File: config.mk
export PLATFORM = asap7
export DESIGN_NAME = mem_wb_stage
export DESIGN_NICKNAME = d
export VERILOG_FILES = /design/src/rtl/mem_wb_stage.sv
export SDC_FILE = /design/constraint.sdc
export NUM_CORES = 1
export LEC_CHECK = 0
export ABC_AREA = 1
export BUFFER_PORTS_ARGS = -buffer_cell BUFx2_ASAP7_75t_R
export CAP_MARGIN = 0
export CORE_ASPECT_RATIO = 0.75
export CORE_MARGIN = 2.5
export CORE_UTILIZATION = 45
export CORNER = BC
export CTS_CLUSTER_SIZE = 10
export DETAILED_ROUTE_END_ITERATION = 8
export PLACE_DENSITY_LB_ADDON = 0.08
export SETUP_SLACK_MARGIN = 15.0
export SYNTH_ARGS = -nofsm -noshare
export SYNTH_HDL_FRONTEND = slang
export SYNTH_SLANG_ARGS = --single-unit
File: constraint.sdc
# times in ps, capacitances in fF
create_clock -name clk -period 480 [get_ports clk]
set_clock_uncertainty 10 [all_clocks]
set_input_delay 48 -clock clk [delete_from_list [all_inputs] [get_ports clk]]
set_output_delay 48 -clock clk [all_outputs]
set_load 2 [all_outputs]
File: src/rtl/mem_wb_stage.sv
// MEM/WB pipeline stage: holds one retiring instruction, waits for load data,
// extends load bytes/halves and issues exactly one register-file write per instruction.
module mem_wb_stage #(
    parameter int DATA_W = 32,
    parameter int ADDR_W = 5
) (
    input  logic              clk,
    input  logic              rst,
    input  logic              mem_valid,
    output logic              mem_allowin,
    input  logic              mem_wreg,
    input  logic [ADDR_W-1:0] mem_waddr,
    input  logic [DATA_W-1:0] mem_result,
    input  logic              mem_load,
    input  logic [2:0]        mem_ltype,
    input  logic [1:0]        mem_addr_lo,
    input  logic              dm_rvalid,
    input  logic [DATA_W-1:0] dm_rdata,
    input  logic              flush,
    output logic              RegWrite,
    output logic [ADDR_W-1:0] waddr,
    output logic [DATA_W-1:0] wdata,
    output logic              wb_busy
);

    typedef enum logic [1:0] {
        S_IDLE  = 2'd0,
        S_WAIT  = 2'd1,
        S_WRITE = 2'd2
    } state_t;

    state_t            r_state;
    logic              r_dropPending;
    logic              r_wreg;
    logic [ADDR_W-1:0] r_waddr;
    logic [DATA_W-1:0] r_wdata;
    logic [2:0]        r_ltype;
    logic [1:0]        r_addrLo;

    logic              w_xfer;
    logic [7:0]        w_byte;
    logic [15:0]       w_half;
    logic [DATA_W-1:0] w_loadData;

    assign mem_allowin = ((r_state == S_IDLE) || (r_state == S_WRITE)) && !flush;
    assign w_xfer      = mem_valid && mem_allowin;

    // A flush in the write cycle kills the write even though the state is WRITE.
    assign RegWrite = (r_state == S_WRITE) && r_wreg && !flush;
    assign waddr    = r_waddr;
    assign wdata    = r_wdata;
    assign wb_busy  = (r_state != S_IDLE);

    always_comb begin
        w_byte = dm_rdata[7:0];
        case (r_addrLo)
            2'd0:    w_byte = dm_rdata[7:0];
            2'd1:    w_byte = dm_rdata[15:8];
            2'd2:    w_byte = dm_rdata[23:16];
            default: w_byte = dm_rdata[31:24];
        endcase
        w_half = r_addrLo[1] ? dm_rdata[31:16] : dm_rdata[15:0];
        case (r_ltype)
            3'b000:  w_loadData = {{(DATA_W-8){w_byte[7]}}, w_byte};
            3'b001:  w_loadData = {{(DATA_W-8){1'b0}}, w_byte};
            3'b010:  w_loadData = {{(DATA_W-16){w_half[15]}}, w_half};
            3'b011:  w_loadData = {{(DATA_W-16){1'b0}}, w_half};
            default: w_loadData = dm_rdata;
        endcase
    end

    always_ff @(posedge clk or negedge rst) begin
        if (!rst) begin
            r_state       <= S_IDLE;
            r_dropPending <= 1'b0;
            r_wreg        <= 1'b0;
            r_waddr       <= '0;
            r_wdata       <= '0;
            r_ltype       <= 3'b000;
            r_addrLo      <= 2'b00;
        end else if (flush) begin
            r_state <= S_IDLE;
            // Killing an outstanding load orphans its response unless it arrives right now.
            if (r_state == S_WAIT) begin
                if (!dm_rvalid) begin
                    r_dropPending <= 1'b1;
                end
            end else if (dm_rvalid) begin
                r_dropPending <= 1'b0;
            end
        end else begin
            case (r_state)
                S_WAIT: begin
                    if (dm_rvalid) begin
                        if (r_dropPending) begin
                            r_dropPending <= 1'b0;
                        end else begin
                            r_wdata <= w_loadData;
                            r_state <= S_WRITE;
                        end
                    end
                end
                default: begin
                    if (dm_rvalid) begin
                        r_dropPending <= 1'b0;
                    end
                    if (w_xfer) begin
                        r_wreg  <= mem_wreg;
                        r_waddr <= mem_waddr;
                        if (mem_load) begin
                            r_ltype  <= mem_ltype;
                            r_addrLo <= mem_addr_lo;
                            r_state  <= S_WAIT;
                        end else begin
                            r_wdata <= mem_result;
                            r_state <= S_WRITE;
                        end
                    end else begin
                        r_state <= S_IDLE;
                    end
                end
            endcase
        end
    end

endmodule

==> results.ini <==
[grt]
grt_pass1_wl_mm = 2.17
grtUsageTotal_pct = 6.53
grt_max_degree = 47
grt_pass1_vias = 3973
overflow = 0

[logic_synthesis]
ys_types = 26
syn_area_um2 = 56.8
ys_seq_area_share_pct = 30.7
syn_inst = 431
syn_area_per_cell_um2 = 0.132
ys_warn_count = 1
synth_seq_cells = 46

[route]
drc = 0
drtPass1Iterations = 4
drtIter0Drc = 85
antenna_left = 0
vias = 4212
routed_wl_mm = 1.45
via_per_inst = 6.51
routedWlPerCell_um = 2.23

[clocking]
post-cts-setup-buffers = 0
worstSkewPairLatency_ps = 43
cts_resized = 0
cts_tree = done
htreeDepth = 2
cts_sinks = 46
cts_root_buffer = BUFx4
cts_hold_buf = 0
clockBufferDepth = 2
cts_buffers = 5
clk_pin_slew_ps = 21

[setup_path]
critPathLaunchType = register
path_cells = INVx4 -> NOR2x2 -> NAND2x2 -> OAI21x1 -> NAND2x2 -> BUFx6f -> NAND2x1 -> OAI21x1
r2r_end = wdata[25]
required_ps = 502
r2r_slack_ps = 162
rr_startpoint = r_state[0]
worst_setup_path_end_kind = register
cpPeakStageDelay_ps = 61
rr_worst_depth = 8
arrival_ps = 340
cp_max_fo = 33
criticalPathCategory = register to register
crit_slowest_cell = DFFASRHQNx1

[die]
die_y_um = 14.7
core_area_um2 = 122
rows = 35
dieArea_um2 = 265
ios = 121
start_util_pct = 46.6
die_w_um = 18.0

[power]
power.density_mw_per_mm2 = 8930
peakVddDrop_v = 0.00211
p_total_uw = 609
leakagePower_uw = 0.0337

[sta]
fin_crit_sh_pct = 66.3
rsz0062_at_grt = false
drv_slew = 0
worst_pin_slew_ps = 239
clock.fmax_mhz = 3140
max_slew_margin_pct = 25.2
fin_crit_ps = 318
setup_viol = 0
hold_viol = 0
tns_ps = 0

[layout]
antenna_cells_inserted = 0
drive_gt1_share_pct = 32.2
final_nets = 657
n_fill_cell = 724
final_common_cell = BUFx2
synthToLayoutAreaGrowth_pct = 20.1
fin_cells = 647
layout_common_cells = BUFx2 (120), AO21x1 (69), INVx1 (54), OAI21x1 (50)
post-route-util_pct = 55.9

[placed_design]
gp_congestion = 0.533
io_buffers = 120
dp.cells = 639
hpwl_mm = 1.18

[outcome]
status = completed

[job]
max_cap_violations = 0

[min_path]
holdPathEnd = r_ltype[2]
worstHoldStart = mem_ltype[2]
hp-class = primary input to register
hold_depth = 2

==> final cells by class <==
cell class	instances	area (µm²)	area share, %
Tie cell	46	2.01	2.95
Timing Repair Buffer	126	9.51	13.9
Tap cell	70	2.04	2.99
Multi-Input combinational cell	291	33.4	49.0
Sequential cell	46	17.4	25.6
Clock buffer	8	1.04	1.52
Inverter	60	2.77	4.06
==> metal layers <==
metal  part of all wire [%]  wire length (µm)  track usage (%)  vias to the layer above
M1                        -                 -                -                     1654
M2                       39               567             14.2                     2245
M3                       41               600             11.4                      242
M4                       11               160             3.42                       69
M5                      8.1               117             3.12                        2
M6                        0                 0                0                        0
M7                        0                 0                0                        -
==> cell families (layout without fill, tap and decap cells) <==
family / after synthesis / count (layout) / synth area share (%)
buffers and inverters: 93 / 194 / 10.4
AOI/OAI and AO/OA: 147 / 147 / 26.9
DFF: 46 / 46 / 30.7
other: 1 / 46 / 0.0770
and+or+nand+nor: 144 / 144 / 31.9
==> worst max path at each step <==
stage,startpoint,endpoint,slack (ps),cells past startpoint
3_3_place_gp,r_state[0],wdata[25],183,8
6_report,r_state[0],wdata[25],162,8
2_1_floorplan,r_state[0],wdata[12],263,9
5_1_grt,r_state[0],wdata[25],156,8
3_5_place_dp,r_state[0],wdata[25],180,8
4_1_cts,r_state[0],wdata[25],178,8
==> through the flow <==
step	worst slack (ps)	hold slack [ps]	instance area [µm²]
floorplan	263	21.1	58.8
global placement	183	38.0	66.9
detailed placement	180	37.9	67.2
CTS	178	4.21	68.2
global route	156	2.44	68.2
finish	162	4.56	68.2
==> power breakdown <==
part           total [µW]  internal (µW)  switching, µW
registers             188            172           16.3
clock network         101           53.1           47.7
logic                 320            124            196
==> cells in the mapped netlist <==
master       count  area, µm²
AND2x2           2      0.175
AND3x1           8      0.700
AO21x1          69       6.04
AO22x1           1      0.131
AOI211x1         1      0.175
AOI21x1         10       1.17
AOI22x1          7       1.02
BUFx12f          3      0.787
BUFx2           24       1.75
BUFx3            4      0.350
BUFx4f           1      0.117
BUFx6f           1      0.146
DFFASRHQNx1     46       17.4
INVx1           54       2.36
INVx2            3      0.175
INVx3            2      0.146
INVx4            1     0.0875
NAND2x1         15       1.31
NAND2x2         32       4.67
NAND3x1         32       5.13
NOR2x1          36       3.15
NOR2x2           3      0.437
NOR3x1          16       2.57
OA21x2           9      0.919
OAI21x1         50       5.83
TIEHIx1          1     0.0437
==> registers in the layout (all words and copies together) (netlist names) <==
register,cells
r_wreg,1
r_ltype,3
wdata,32
waddr,5
r_state,2
r_dropPending,1
r_addrLo,2
==> worst max-delay path: cells and delay by family (launching register included) <==
kind | cells | cell delay (ps)
compound gates | 2 | 23
buf+inv | 2 | 61
flops | 1 | 61
simple gates | 4 | 104
No activity file was read; power rests on OpenSTA's default activity.
